==> src/rtl/drcp_pkg.sv <==
`default_nettype none
// +-----------------------------------------------------------------+
// | drcp_pkg : shared constants and types for the L1 TCM region     |
// | Rev 1.0                                                         |
// +-----------------------------------------------------------------+
package drcp_pkg;

    localparam int unsigned L1RAM_SIZE   = 32'h0000_4000;
    localparam int          STARVE_CNT_W = 8;

    typedef enum logic [1:0] {
        RSP_NONE,
        RSP_CORE,
        RSP_EXT,
        RSP_EXT_ERR
    } tcm_rsp_owner_e;

endpackage
`default_nettype wire

==> src/rtl/l1_tcm_arbiter_starve_cnt.sv <==
`default_nettype none
// +-----------------------------------------------------------------+
// | tcm_starve_cnt : saturating wait counter with force flag        |
// | Rev 1.0                                                         |
// +-----------------------------------------------------------------+
module tcm_starve_cnt
    import drcp_pkg::*;
#(
    parameter int STARVE_MAX = 4
) (
    input  logic clk_i,
    input  logic rst_i,
    input  logic inc_i,
    input  logic clr_i,
    output logic force_o
);

    localparam logic [STARVE_CNT_W-1:0] CNT_MAX = STARVE_CNT_W'(STARVE_MAX);

    logic [STARVE_CNT_W-1:0] cnt_q, cnt_d;

    always_comb begin
        cnt_d = cnt_q;
        if (clr_i) begin
            cnt_d = '0;
        end else if (inc_i && (cnt_q != CNT_MAX)) begin
            cnt_d = cnt_q + STARVE_CNT_W'(1);
        end
    end

    always_ff @(posedge clk_i or posedge rst_i) begin
        if (rst_i) begin
            cnt_q <= '0;
        end else begin
            cnt_q <= cnt_d;
        end
    end

    assign force_o = (cnt_q == CNT_MAX);

endmodule
`default_nettype wire

==> src/rtl/l1_tcm_arbiter.sv <==
`default_nettype none
// +-----------------------------------------------------------------+
// | l1_tcm_arbiter : core/external arbiter for the single-port TCM  |
// | Rev 1.0                                                         |
// +-----------------------------------------------------------------+
module l1_tcm_arbiter
    import drcp_pkg::*;
#(
    parameter int ADDR_WIDTH = 16,
    parameter int DATA_WIDTH = 32,
    parameter int STARVE_MAX = 4
) (
    input  logic                    clk_i,
    input  logic                    rst_i,
    input  logic                    c_req_i,
    input  logic                    c_we_i,
    input  logic [ADDR_WIDTH-1:0]   c_addr_i,
    input  logic [DATA_WIDTH-1:0]   c_wdata_i,
    input  logic [DATA_WIDTH/8-1:0] c_be_i,
    output logic                    c_gnt_o,
    output logic                    c_rvalid_o,
    output logic [DATA_WIDTH-1:0]   c_rdata_o,
    input  logic                    e_req_i,
    input  logic                    e_we_i,
    input  logic [ADDR_WIDTH-1:0]   e_addr_i,
    input  logic [DATA_WIDTH-1:0]   e_wdata_i,
    input  logic [DATA_WIDTH/8-1:0] e_be_i,
    output logic                    e_gnt_o,
    output logic                    e_rvalid_o,
    output logic                    e_err_o,
    output logic [DATA_WIDTH-1:0]   e_rdata_o,
    output logic                    m_en_o,
    output logic                    m_we_o,
    output logic [ADDR_WIDTH-1:0]   m_addr_o,
    output logic [DATA_WIDTH-1:0]   m_wdata_o,
    output logic [DATA_WIDTH/8-1:0] m_be_o,
    input  logic [DATA_WIDTH-1:0]   m_rdata_i
);

    logic           starve_force;
    logic           e_oor;
    logic           owner_rd_d, owner_rd_q;
    tcm_rsp_owner_e owner_d, owner_q;

    tcm_starve_cnt #(
        .STARVE_MAX (STARVE_MAX)
    ) u_starve_cnt (
        .clk_i   (clk_i),
        .rst_i   (rst_i),
        .inc_i   (e_req_i & ~e_gnt_o),
        .clr_i   (~e_req_i | e_gnt_o),
        .force_o (starve_force)
    );

    always_comb begin
        e_oor      = (32'(e_addr_i) >= L1RAM_SIZE) || (e_addr_i[1:0] != 2'b00);
        e_gnt_o    = e_req_i & (~c_req_i | starve_force);
        c_gnt_o    = c_req_i & ~e_gnt_o;
        m_en_o     = c_gnt_o | (e_gnt_o & ~e_oor);
        m_we_o     = c_we_i;
        m_addr_o   = c_addr_i;
        m_wdata_o  = c_wdata_i;
        m_be_o     = c_be_i;
        owner_d    = RSP_NONE;
        owner_rd_d = 1'b0;
        if (e_gnt_o) begin
            m_we_o     = e_we_i;
            m_addr_o   = e_addr_i;
            m_wdata_o  = e_wdata_i;
            m_be_o     = e_be_i;
            owner_d    = e_oor ? RSP_EXT_ERR : RSP_EXT;
            owner_rd_d = ~e_we_i & ~e_oor;
        end else if (c_gnt_o) begin
            owner_d    = RSP_CORE;
            owner_rd_d = ~c_we_i;
        end
    end

    always_ff @(posedge clk_i or posedge rst_i) begin
        if (rst_i) begin
            owner_q    <= RSP_NONE;
            owner_rd_q <= 1'b0;
        end else begin
            owner_q    <= owner_d;
            owner_rd_q <= owner_rd_d;
        end
    end

    // Read data is only forwarded to the owner of a read; writes and errors return zero.
    assign c_rvalid_o = (owner_q == RSP_CORE);
    assign e_rvalid_o = (owner_q == RSP_EXT) || (owner_q == RSP_EXT_ERR);
    assign e_err_o    = (owner_q == RSP_EXT_ERR);
    assign c_rdata_o  = (c_rvalid_o && owner_rd_q) ? m_rdata_i : '0;
    assign e_rdata_o  = ((owner_q == RSP_EXT) && owner_rd_q) ? m_rdata_i : '0;

endmodule
`default_nettype wire

==> config.mk <==
export PLATFORM = ihp-sg13g2
export DESIGN_NAME = l1_tcm_arbiter
export DESIGN_NICKNAME = d
export VERILOG_FILES = /design/src/rtl/drcp_pkg.sv /design/src/rtl/l1_tcm_arbiter_starve_cnt.sv /design/src/rtl/l1_tcm_arbiter.sv
export SDC_FILE = /design/constraint.sdc
export NUM_CORES = 1
export LEC_CHECK = 0
export ABC_AREA = 1
export BUFFER_PORTS_ARGS = -buffer_cell sg13g2_buf_2
export CAP_MARGIN = 20
export CORE_UTILIZATION = 34
export CTS_CLUSTER_DIAMETER = 120
export DETAILED_ROUTE_END_ITERATION = 10
export GPL_ROUTABILITY_DRIVEN = 0
export GPL_TIMING_DRIVEN = 1
export HOLD_SLACK_MARGIN = 0.15
export PLACE_DENSITY = 0.82
export SLEW_MARGIN = 30
export SYNTH_ARGS = -nofsm -noshare
export SYNTH_HDL_FRONTEND = slang
export SYNTH_HIERARCHICAL = 1
export SYNTH_SLANG_ARGS = --single-unit
==> constraint.sdc <==
create_clock -name clk_i -period 1.7 [get_ports clk_i]
set_clock_uncertainty 0.2 [all_clocks]
set_input_delay 0.085 -clock clk_i [delete_from_list [all_inputs] [get_ports clk_i]]
set_output_delay 0.085 -clock clk_i [all_outputs]
set_load 0.005 [all_outputs]
# After elaboration in Yosys (flattened, before gate mapping)
# Index checks and enable logic that the tools add are counted.
[op_classes]
reduce_logical = 7
add_sub_neg = 1
bitwise = 14
eq_ne = 5
order_cmp = 1
mux = 13
[op_table]
columns = ["op", "n"]
rows = [
  ["$mux 32", 3],
  ["$ge 16x15->1 const B", 1],
  ["$mux 16", 1],
  ["$mux 8", 2],
  ["$add 8x1->8 const B", 1],
  ["$eq 8x3->1 const B", 1],
  ["$ne 8x3->1 const B", 1],
  ["$not 1->1", 6],
  ["$and 1x1->1", 5],
  ["$mux 1", 5],
  ["$eq 2x2->1 const B", 2],
  ["$mux 4", 1],
  ["$reduce_bool 2->1", 2],
  ["$logic_and 1x1->1", 3],
  ["$or 1x1->1", 3],
  ["$eq 2x1->1 const B", 1],
  ["$logic_or 1x1->1", 2],
  ["$mux 2", 1],
]
[totals]
reg_bits = 11
in_bits = 142
output_inout_bits = 123
elab_cells = 44

# Logic depth before layout (Yosys ltp)
# Gate-level depths: netlist of the first run.
[depth]
depth_word = 8
mapped_depth = 12
mapped_depth_nobuf = 12

# Modules after synthesis
# Netlist of the first run, hierarchy kept.
[by_module_without_submodules]
columns = ["mod", "n_inst", "area_per_inst_um2", "seq_area_each_um2", "cells_each"]
rows = [
  ["l1_tcm_arbiter", 1, 2264.3, 147.0, 193],
  ["tcm_starve_cnt", 1, 758.4, 391.9, 52],
]

# Least setup slack after synthesis of the first run
# OpenSTA, ideal clock, no wires.
[synth_path]
kind = "register to register"
startpoint = "reg u_starve_cnt.cnt_q[0]"
endpoint = "reg u_starve_cnt.cnt_q[4]"
period_less_slack_ns = 1.298
path_buffers = 0
stages_incl_launch_ff = 12
required_time_ns = 1.371
arrival_time_ns = 0.969
slack_ns = 0.402
setup_ns = 0.129
path_cell_list = "dfrbpq_1 -> nor2_1 -> nand2_1 -> nor2_2 -> inv_2 -> nand2_2 -> nor2_1 -> nand3_1 -> nor2_1 -> and2_1 -> nor2_1 -> nor3_1"
[synth_via]
elab_chain_cells = 7
word_cells_on_any_way = 12
classes_between = "add/sub: 1; eq/ne: 2; mux: 2; bitwise: 5; reduce/logical: 2"
[synth_rtl]
columns = ["item", "line", "rtl"]
rows = [
  ["from (decl)", "l1_tcm_arbiter_starve_cnt.sv:20", "logic [STARVE_CNT_W-1:0] cnt_q, cnt_d;"],
  ["from (signal assigned)", "l1_tcm_arbiter_starve_cnt.sv:35", "cnt_q <= cnt_d;"],
  ["$eq 8x3->1 *", "l1_tcm_arbiter_starve_cnt.sv:39", "assign force_o = (cnt_q == CNT_MAX);"],
  ["named net starve_force", "l1_tcm_arbiter.sv:40", "logic starve_force;"],
  ["$or 1x1->1 *", "l1_tcm_arbiter.sv:57", "e_gnt_o = e_req_i & (~c_req_i | starve_force);"],
  ["$and 1x1->1 *", "l1_tcm_arbiter.sv:57", ""],
  ["$not 1->1", "l1_tcm_arbiter.sv:50", ".inc_i (e_req_i & ~e_gnt_o),"],
  ["$and 1x1->1", "l1_tcm_arbiter.sv:50", ""],
  ["$logic_and 1x1->1", "l1_tcm_arbiter_starve_cnt.sv:26", "end else if (inc_i && (cnt_q != CNT_MAX)) begin"],
  ["$reduce_bool 2->1 (no source line)", "n/a", ""],
]
# Mark *: on every way through the listed nets, which the timed path passes. The rest lies on a longest branch. The select of a mux whose other input is x is not followed.
# A chain may end at the register's enable or synchronous reset.

# Worst setup path in the final report of the first run
[layout_path]
startpoint = "reg u_starve_cnt.cnt_q[0]"
endpoint = "out m_addr_o[5]"
[layout_via]
elab_chain_cells = 4
[layout_rtl]
columns = ["item", "line", "rtl"]
rows = [
  ["$eq 8x3->1", "l1_tcm_arbiter_starve_cnt.sv:39", ""],
  ["named net starve_force", "l1_tcm_arbiter.sv:40", ""],
  ["$or 1x1->1", "l1_tcm_arbiter.sv:57", ""],
  ["$and 1x1->1", "l1_tcm_arbiter.sv:57", ""],
  ["$mux 16", "l1_tcm_arbiter.sv:66", "if (e_gnt_o) begin"],
  ["to (decl)", "l1_tcm_arbiter.sv:34", "output logic [ADDR_WIDTH-1:0] m_addr_o,"],
]
# The timed path passes the listed nets, and every way through them passes these cells.

==> results.sh, run 1 <==
export IMPL_hp_start="u_starve_cnt/cnt_q[2]$_DFFE_PP0P_"
export IMPL_antenna_left=0
export IMPL_synth_top_cell_area_share_pct=30.6
export IMPL_cts_sinks=11
export IMPL_htree_levels=1
export IMPL_avgSynthCellArea_um2=12.3
export IMPL_synth_seq_area_share_pct=17.8
export IMPL_cp_arrival_ns=1.32
export IMPL_routed_via_density=4.73
export IMPL_numPortBuffers=264
export IMPL_design_core_area_um2=8490
export IMPL_dieHeight_um=129
export IMPL_cap_violations=0
export IMPL_crit_path_top_delay_cell="dfrbpq_1"
export IMPL_wire_per_inst_um=26.6
export IMPL_period_needed_ns=1.61
export IMPL_reg2reg_depth=9
export IMPL_start_util_pct=35.6
export IMPL_power_density_nw_per_um2=155
export IMPL_dr_pass1_iters=4
export IMPL_min_path_type="flip-flop to flip-flop"
export IMPL_clock_tree_root_cell="buf_4"
export IMPL_n_tap_cell=0
export IMPL_cts_made_buffers=3
export IMPL_yosys_area_top_type="mux2_1"
export IMPL_syn_area_um2=3020
export IMPL_synth_area_top_cells="mux2_1 31%, nor2_1 19%, dfrbpq_1 18%, inv_1 8.1%, buf_16 7.5%"
export IMPL_setup_worst_path_start_class="flip-flop"
export IMPL_p_clk_share_pct=14.2
export IMPL_syn_to_final_growth_pct=82.5
export IMPL_drt_initial_drc_count=198
export IMPL_drive_above_1_share_pct=54.1
export IMPL_syn_nets=387
export IMPL_vias=2524
export IMPL_crit_path_end_kind="output pin"
export IMPL_slew_viol_final=0
export IMPL_design_die_area_um2=16700
export IMPL_cts_clk_slew_worst_paths_ns=0.04
export IMPL_finalPower_uw=855
export IMPL_grt_overflow=0
export IMPL_syn_instance_count=245
export IMPL_synth_commonest_cells="78 x nor2_1, 51 x mux2_1, 45 x inv_1, 11 x dfrbpq_1, 11 x nand2_1"
export IMPL_drc=0
export IMPL_clk_path_buf_depth=2
export IMPL_crit_fanout=7
export IMPL_switchingPower_uw=205
export IMPL_combPwrFrac_pct=44.3
export IMPL_setup_viol=0
export IMPL_fin_ws_ns=0.0915
export IMPL_placed_area_um2=5280
export IMPL_path_class="flip-flop to output pin"
export IMPL_fanout_violations=0
export IMPL_min_path_cells=2
export IMPL_ys_flop_type="dfrbpq_1"
export IMPL_dp_slack_ns=0.230
export IMPL_grt_pass1_wl_um=19100
export IMPL_timing_fmax_ghz=0.622
export IMPL_slew_headroom_pct=89.5
export IMPL_nNetsFinal=677
export IMPL_rows=24
export IMPL_die_w_um=129
export IMPL_cp_cell_sequence="nor2_1, nand2_1, nor2_2, inv_2, nand2_2, nand2_2, buf_4, buf_1, mux2_1, buf_2"
export IMPL_ff2ff_setup_slack_ns=0.12
export IMPL_whs_endpoint="u_starve_cnt/cnt_q[2]$_DFFE_PP0P_"
export IMPL_synth_seq_cells=11
export IMPL_io_pins=265
export IMPL_path_buf_inv=4
export IMPL_synth_distinct_cells=23
export IMPL_path_delay_family="buffers and inverters"
export IMPL_crit_top_cell="nand2_2"
export IMPL_hpwl_um=12600
export IMPL_utilization_pct=65.0
export IMPL_grt_usage_pct=10.5
export IMPL_worstReg2RegEnd="u_starve_cnt/cnt_q[1]$_DFFE_PP0P_"
export IMPL_design_area_um2=5520
export IMPL_netSwitchingFraction_pct=24.0
export IMPL_postRouteWirelength_um=14200
export IMPL_synth_most_common_cell="nor2_1"
export IMPL_cp_required_ns=1.41
export IMPL_slowest_delay_ns=0.22
export IMPL_n_antenna_cell=0
export IMPL_timing_rr_start="u_starve_cnt/cnt_q[0]$_DFFE_PP0P_"
export IMPL_antenna_found_initial=0
export IMPL_vdd_drop_max_uv=2240
export IMPL_p_int_uw=650
export IMPL_cts_tree="done"
export IMPL_tightest_slew_ns=0.263
export IMPL_ys_warnings_count=4
export IMPL_p_leak_uw=0.227
export IMPL_period_share_pct=94.6
export IMPL_hold_violations=0
export IMPL_tns_ns=0
export IMPL_grt_start_max_net_pins=9
export IMPL_num_fill_cells=468
export IMPL_grt_pass1_vias=2618
export IMPL_p_seq_share_pct=41.5
export IMPL_clock_latency_ns=0.17
export IMPL_status="finished, final reports clean"
## repair_timing
action | in CTS | in global routing
setup buffers | 0 | 2
endpoints found under the setup margin | 0 | 37
hold buffers | 10 | 0
resized for setup | 0 | 3
endpoints found under the hold margin | 20 | 0
## state kept, by name, summed over array words and instances (netlist names)
signal / cells
u_starve_cnt/cnt_q: 8
owner_q: 2
owner_rd_q: 1
## routing by layer
metal / up-vias / wire, um / track usage [%]
Metal1: 1341 / - / -
Metal2: 1138 / 6720 / 23.7
Metal5: - / 0 / 0
Metal4: 0 / 221 / 0
Metal3: 45 / 7270 / 18.7
## layout by cell type, fill, tap and decap left out, drive strengths merged, types with 2 or more instances in the layout
cell / instances
a21oi: 3
and2: 2
buf: 291
dfrbpq: 11
dlygate4sd3: 10
inv: 50
mux2: 51
nand2: 15
nand2b: 2
nand3: 5
nor2: 81
nor2b: 2
nor3: 5
o21ai: 3
## power groups by stage
| stage | clock network (uW) | registers (uW) | logic [uW] |
|---|---|---|---|
| after CTS | 126 | 355 | 373 |
| after detailed placement | 0 | 359 | 363 |
| final | 121 | 355 | 378 |
| after floorplan | 0 | 359 | 160 |
| after global routing | 138 | 355 | 406 |
| after global placement | 0 | 359 | 352 |
## stage by stage
step           std cells  hold slack, ns
2_1_floorplan        245         0.00748
3_3_place_gp         518           0.111
3_5_place_dp         518           0.114
4_1_cts              532           0.159
5_1_grt              534           0.175
6_report             534           0.161
## worst register-to-register path, stage delays in order, from the launching register on
cell,delay (ns)
dfrbpq_1,0.24
nor2_1,0.07
nand2_1,0.05
nor2_2,0.06
inv_2,0.04
nand2_2,0.06
nor2_1,0.14
a21oi_1,0.11
dlygate4sd3_1,0.39
nor3_1,0.10
## cells by family after synthesis
logic type             Yosys count  synth area share (%)
flip-flops                      11                  17.8
multiplexers                    51                  30.6
AND/OR/NAND/NOR                113                  29.5
XOR/XNOR                         1                 0.480
AO/OA/AOI/OAI                    7                  2.16
buffers and inverters           62                  19.4
## worst max-delay path by stage
stage | from | end | slack, ns | cells past startpoint
finish | u_starve_cnt/cnt_q[0]$_DFFE_PP0P_ | m_addr_o[5] | 0.09 | 10
global route | u_starve_cnt/cnt_q[6]$_DFFE_PP0P_ | owner_rd_q$_DFF_PP0_ | -0.003 | 8
CTS | u_starve_cnt/cnt_q[0]$_DFFE_PP0P_ | m_addr_o[5] | 0.03 | 10
detailed placement | u_starve_cnt/cnt_q[0]$_DFFE_PP0P_ | m_addr_o[5] | 0.23 | 10
global placement | u_starve_cnt/cnt_q[0]$_DFFE_PP0P_ | m_wdata_o[1] | 0.30 | 10
floorplan | u_starve_cnt/cnt_q[0]$_DFFE_PP0P_ | u_starve_cnt/cnt_q[4]$_DFFE_PP0P_ | 0.40 | 11
## area by class of cell
| cell class | instances | area [um^2] | share of cell area [%] |
|---|---|---|---|
| repair buffers | 298 | 2750 | 49.9 |
| multi-input cells | 172 | 1910 | 34.5 |
| clock inverters | 1 | 5.44 | 0.0987 |
| inverters | 49 | 274 | 4.97 |
| clock buffers | 3 | 43.5 | 0.789 |
| flip-flops and latches | 11 | 539 | 9.77 |
Power figures use the tool's default switching activity.
==> inputs of run 2 (changes only) <==
--- a/config.mk
+++ b/config.mk
@@ -11,10 +11,9 @@
 export CORE_UTILIZATION = 34
 export CTS_CLUSTER_DIAMETER = 120
 export DETAILED_ROUTE_END_ITERATION = 10
-export GPL_ROUTABILITY_DRIVEN = 0
 export GPL_TIMING_DRIVEN = 1
 export HOLD_SLACK_MARGIN = 0.15
-export PLACE_DENSITY = 0.82
+export PLACE_DENSITY = 0.91
 export SLEW_MARGIN = 30
 export SYNTH_ARGS = -nofsm -noshare
 export SYNTH_HDL_FRONTEND = slang
==> run 2 against run 1 <==
  * Utilization grew 0.26 points
  * Count of clock-buffer cells in the layout is the same
  * First-iteration DRC count grew 28%
  * Clock power grew 3%
==> results.sh, run 2 (synthesis gave the netlist of run 1 again) <==
export IMPL_n_tap_cell=0
export IMPL_path_delay_family="buffers and inverters"
export IMPL_reg2reg_depth=12
export IMPL_finalPower_uw=863
export IMPL_cts_tree="done"
export IMPL_multi_input_area_um2=1910
export IMPL_timing_fmax_ghz=0.630
export IMPL_die_w_um=129
export IMPL_rows=24
export IMPL_start_util_pct=35.6
export IMPL_critPathLaunch="u_starve_cnt/cnt_q[1]$_DFFE_PP0P_"
export IMPL_slowest_delay_ns=0.36
export IMPL_drive_above_1_share_pct=54.9
export IMPL_crit_path_top_delay_cell="dlygate4sd3_1"
export IMPL_routed_via_density=4.87
export IMPL_grt_usage_pct=10.9
export IMPL_cts_made_buffers=3
export IMPL_grt_pass1_vias=2592
export IMPL_dr_pass1_iters=4
export IMPL_hpwl_um=12800
export IMPL_postRouteWirelength_um=14500
export IMPL_grt_start_max_net_pins=9
export IMPL_path_depth=12
export IMPL_largest_register="u_starve_cnt/cnt_q"
export IMPL_design_die_area_um2=16700
export IMPL_antenna_found_initial=0
export IMPL_slew_headroom_pct=89.8
export IMPL_switchingPower_uw=211
export IMPL_largestRegisters="u_starve_cnt/cnt_q x8, owner_q x2, owner_rd_q x1"
export IMPL_slew_viol_final=0
export IMPL_tightest_slew_ns=0.257
export IMPL_tns_ns=0
export IMPL_wire_per_inst_um=27.3
export IMPL_numPortBuffers=264
export IMPL_n_antenna_cell=0
export IMPL_cap_violations=0
export IMPL_crit_path_end_kind="flip-flop"
export IMPL_min_path_type="flip-flop to flip-flop"
export IMPL_largest_reg_flops=8
export IMPL_netSwitchingFraction_pct=24.5
export IMPL_htree_levels=1
export IMPL_p_leak_uw=0.239
export IMPL_clock_latency_ns=0.17
export IMPL_num_fill_cells=423
export IMPL_path_buf_inv=4
export IMPL_timing_rr_start="u_starve_cnt/cnt_q[1]$_DFFE_PP0P_"
export IMPL_cts_sinks=11
export IMPL_vias=2581
export IMPL_final_common_cell="buf_2"
export IMPL_period_share_pct=93.3
export IMPL_fanout_violations=0
export IMPL_grt_pass1_wl_um=19500
export IMPL_setup_viol=0
export IMPL_combPwrFrac_pct=44.4
export IMPL_nNetsFinal=673
export IMPL_drt_initial_drc_count=254
export IMPL_design_core_area_um2=8490
export IMPL_gp_congestion=0.662
export IMPL_mostFrequentLayoutCells="264 x buf_2, 77 x nor2_1, 51 x mux2_1"
export IMPL_syn_to_final_growth_pct=83.3
export IMPL_hold_violations=0
export IMPL_power_density_nw_per_um2=156
export IMPL_setup_worst_path_start_class="flip-flop"
export IMPL_dieHeight_um=129
export IMPL_clock_tree_root_cell="buf_4"
export IMPL_cts_clk_slew_worst_paths_ns=0.04
export IMPL_antenna_left=0
export IMPL_status="finished, final reports clean"
export IMPL_vdd_drop_max_uv=1230
export IMPL_cp_cell_sequence="nor2_1, nand2_1, nor2_2, inv_2, nand2_2, nand2_2, buf_4, inv_2, nor2_2, nand2b_1, dlygate4sd3_1, nand2_1"
export IMPL_grt_overflow=0
export IMPL_crit_fanout=4
export IMPL_io_pins=265
export IMPL_min_path_cells=2
export IMPL_seqCellArea_um2=543
export IMPL_cp_required_ns=1.56
export IMPL_rsz0062_at_grt="false"
export IMPL_p_seq_share_pct=41.2
export IMPL_clk_path_buf_depth=2
export IMPL_p_int_uw=652
export IMPL_path_class="flip-flop to flip-flop"
export IMPL_cp_arrival_ns=1.44
export IMPL_period_needed_ns=1.59
export IMPL_p_clk_share_pct=14.5
export IMPL_drc=0
export IMPL_hp_start="u_starve_cnt/cnt_q[2]$_DFFE_PP0P_"
run 2: worst min-delay path, stage by stage (launching register included):
cell	delay (ns)
dfrbpq_2	0.20
o21ai_1	0.09
nor2_1	0.03
run 2: repair_timing:
item	4_1_cts	5_1_grt
gates cloned	0	0
setup buffers	1	1
pin swaps	0	1
resized for setup	0	6
hold buffers	12	0
endpoints found under the hold margin	20	0
setup endpoints to repair	1	3
run 2: layer usage:
metal,vias up,track usage (%),routed length [um]
Metal5,-,0,0
Metal4,0,0.486,453
Metal3,67,18.6,7230
Metal2,1181,25.3,6790
Metal1,1333,-,-
run 2: path summary, 6_finish.rpt:
path                                                     endpoint  slack, ns
worst min register to register  u_starve_cnt/cnt_q[2]$_DFFE_PP0P_       0.16
worst min-delay path            u_starve_cnt/cnt_q[2]$_DFFE_PP0P_       0.16
min in group asynchronous                    owner_q[1]$_DFF_PP0_       0.35
max in group asynchronous       u_starve_cnt/cnt_q[0]$_DFFE_PP0P_       0.78
worst max-delay path                         owner_rd_q$_DFF_PP0_       0.11
worst max register to register               owner_rd_q$_DFF_PP0_       0.11
run 2: cell type report:
type	instances	share of cell area (%)
multi-input combinational	172	34.5
clock inverter	1	0.0983
timing repair buffer	294	49.9
inverter	49	4.95
clock buffer	3	0.786
sequential	11	9.79
run 2: stage by stage:
stage | utilization [%] | std cells | area, um^2 | worst slack [ns] | hold slack [ns]
final | 65.2 | 530 | 5540 | 0.114 | 0.156
after CTS | 64.9 | 529 | 5510 | 0.0262 | 0.164
after global placement | 61.9 | 512 | 5260 | 0.288 | 0.105
after detailed placement | 61.9 | 512 | 5260 | 0.191 | 0.104
after global routing | 65.2 | 530 | 5540 | 0.00761 | 0.178
after floorplan | - | 245 | 3020 | 0.402 | 0.00748
run 2: power groups by stage:
stage / Sequential (uW) / Combinational [uW] / Clock [uW]
floorplan: 359 / 160 / 0
global placement: 359 / 352 / 0
detailed placement: 359 / 366 / 0
CTS: 355 / 379 / 130
global route: 355 / 411 / 141
finish: 355 / 383 / 125
==> inputs of run 3 (changes only) <==
--- a/config.mk
+++ b/config.mk
@@ -13,6 +13,7 @@
 export DETAILED_ROUTE_END_ITERATION = 10
 export GPL_TIMING_DRIVEN = 1
 export HOLD_SLACK_MARGIN = 0.15
+export MAX_ROUTING_LAYER = Metal4
 export PLACE_DENSITY = 0.91
 export SLEW_MARGIN = 30
 export SYNTH_ARGS = -nofsm -noshare
==> run 3 against run 2 <==
  * Non-clock buffer count did not move
  * Sequential power is essentially flat
  * First-iteration DRC count shrank 28%
  * Global-route usage rose by 4.2 points
  * Routed wire length rose by 0.27%
  * Worst hold slack is essentially flat
  * Highest routed layer unchanged
==> results.sh, run 3 (synthesis gave the netlist of run 1 again) <==
export IMPL_cp_required_ns=1.56
export IMPL_grt_overflow=0
export IMPL_htree_levels=1
export IMPL_status="finished, final reports clean"
export IMPL_min_path_type="flip-flop to flip-flop"
export IMPL_vias=2603
export IMPL_utilization_pct=65.2
export IMPL_tightest_slew_ns=0.253
export IMPL_cts_tree="done"
export IMPL_final_common_cell="buf_2"
export IMPL_setup_viol=0
export IMPL_timing_fmax_ghz=0.626
export IMPL_mostFrequentLayoutCells="264 x buf_2, 78 x nor2_1, 51 x mux2_1"
export IMPL_gp_congestion=0.840
export IMPL_path_class="flip-flop to flip-flop"
export IMPL_hold_violations=0
export IMPL_cp_arrival_ns=1.45
export IMPL_n_antenna_cell=0
export IMPL_nNetsFinal=673
export IMPL_p_leak_uw=0.239
export IMPL_path_buf_inv=4
export IMPL_fanout_violations=0
export IMPL_io_pins=265
export IMPL_crit_path_end_kind="flip-flop"
export IMPL_clock_latency_ns=0.17
export IMPL_clk_path_buf_depth=2
export IMPL_design_core_area_um2=8490
export IMPL_routed_via_density=4.91
export IMPL_slew_headroom_pct=89.9
export IMPL_vdd_drop_max_uv=1220
export IMPL_power_density_nw_per_um2=156
export IMPL_hpwl_um=12800
export IMPL_drc=0
export IMPL_antenna_left=0
export IMPL_grt_usage_pct=15.1
export IMPL_dp_slack_ns=0.191
export IMPL_period_needed_ns=1.60
export IMPL_wire_per_inst_um=27.4
export IMPL_dr_pass1_iters=4
export IMPL_grt_pass1_wl_um=19600
export IMPL_drive_above_1_share_pct=54.5
export IMPL_start_util_pct=35.6
export IMPL_hold_slack_ns=0.156
export IMPL_syn_to_final_growth_pct=83.1
export IMPL_dieHeight_um=129
export IMPL_crit_path_top_delay_cell="dlygate4sd3_1"
export IMPL_grt_pass1_vias=2601
export IMPL_drt_initial_drc_count=183
export IMPL_fin_ws_ns=0.102
export IMPL_antenna_found_initial=0
export IMPL_crit_fanout=5
export IMPL_largest_register="u_starve_cnt/cnt_q"
export IMPL_cts_sinks=11
export IMPL_largest_reg_flops=8
export IMPL_cp_cell_sequence="nor2_1, nand2_1, nor2_2, inv_2, nand2_2, nand2_2, buf_4, inv_2, nor2_2, nand2b_1, dlygate4sd3_1, nand2_1"
export IMPL_grt_start_max_net_pins=9
export IMPL_die_w_um=129
export IMPL_n_tap_cell=0
export IMPL_slew_viol_final=0
export IMPL_design_die_area_um2=16700
export IMPL_period_share_pct=94.0
export IMPL_path_delay_family="buffers and inverters"
export IMPL_setup_worst_path_start_class="flip-flop"
export IMPL_clock_tree_root_cell="buf_4"
export IMPL_cap_violations=0
export IMPL_slowest_delay_ns=0.36
export IMPL_cts_clk_slew_worst_paths_ns=0.04
export IMPL_largestRegisters="u_starve_cnt/cnt_q x8, owner_q x2, owner_rd_q x1"
export IMPL_numPortBuffers=264
export IMPL_cts_made_buffers=3
export IMPL_rows=24
export IMPL_postRouteWirelength_um=14500
## run 3: changes by cell type in the layout (fill, tap and decap cells not counted)
cell / before / now
dfrbpq_1: 9 / 10
dfrbpq_2: 2 / 1
nor2_1: 77 / 78
nor2_2: 4 / 3
## run 3: final timing paths
| path | cells after the start | to | slack (ns) | startpoint |
|---|---|---|---|---|
| worst max-delay path | 12 | owner_rd_q$_DFF_PP0_ | 0.10 | u_starve_cnt/cnt_q[0]$_DFFE_PP0P_ |
| worst min-delay path | 2 | u_starve_cnt/cnt_q[2]$_DFFE_PP0P_ | 0.16 | u_starve_cnt/cnt_q[2]$_DFFE_PP0P_ |
| worst max register to register | 12 | owner_rd_q$_DFF_PP0_ | 0.10 | u_starve_cnt/cnt_q[0]$_DFFE_PP0P_ |
| worst min register to register | 2 | u_starve_cnt/cnt_q[2]$_DFFE_PP0P_ | 0.16 | u_starve_cnt/cnt_q[2]$_DFFE_PP0P_ |
| max in group asynchronous | 3 | u_starve_cnt/cnt_q[1]$_DFFE_PP0P_ | 0.78 | rst_i |
| min in group asynchronous | 3 | owner_q[1]$_DFF_PP0_ | 0.35 | rst_i |
## run 3: metrics by stage
| step | instances | TNS, ns | total power [uW] | cell area (um^2) |
|---|---|---|---|---|
| 6_report | 530 | 0 | 864 | 5530 |
| 5_1_grt | 530 | -0.00826 | 907 | 5530 |
| 4_1_cts | 529 | 0 | 863 | 5510 |
| 2_1_floorplan | 245 | 0 | 519 | 3020 |
| 3_5_place_dp | 512 | 0 | 725 | 5260 |
| 3_3_place_gp | 512 | 0 | 711 | 5260 |
## run 3: power by group
group          switching (uW)  internal [uW]
Sequential               2.61            352
Combinational             151            233
Clock                    58.7           66.7
Total                     212            652
## run 3: worst reg2reg max path, delay by kind of cell, from the launching register on
family	cells	stage delay, ns
buf+inv	4	0.57
flops	1	0.23
simple gates	8	0.50
## run 3: area by class of cell
type	count	area, um^2
fillers	425	2960
repair buffers	294	2770
multi-input cells	172	1910
flip-flops and latches	11	541
inverters	49	274
clock buffers	3	43.5
clock inverters	1	5.44
## run 3: metal layers
layer | vias up | global-route usage, % | wire length [um]
Metal1 | 1333 | - | -
Metal2 | 1186 | 25.3 | 6760
Metal3 | 84 | 18.6 | 7250
Metal4 | 0 | 0.458 | 509
Metal5 | - | - | 0
## run 3: what timing repair did
action                                 4_1_cts  5_1_grt
pin swaps                                    0        1
resized for setup                            0        4
setup buffers                                1        1
setup endpoints to repair                    1        2
endpoints found under the hold margin       20        0
hold buffers                                12        0
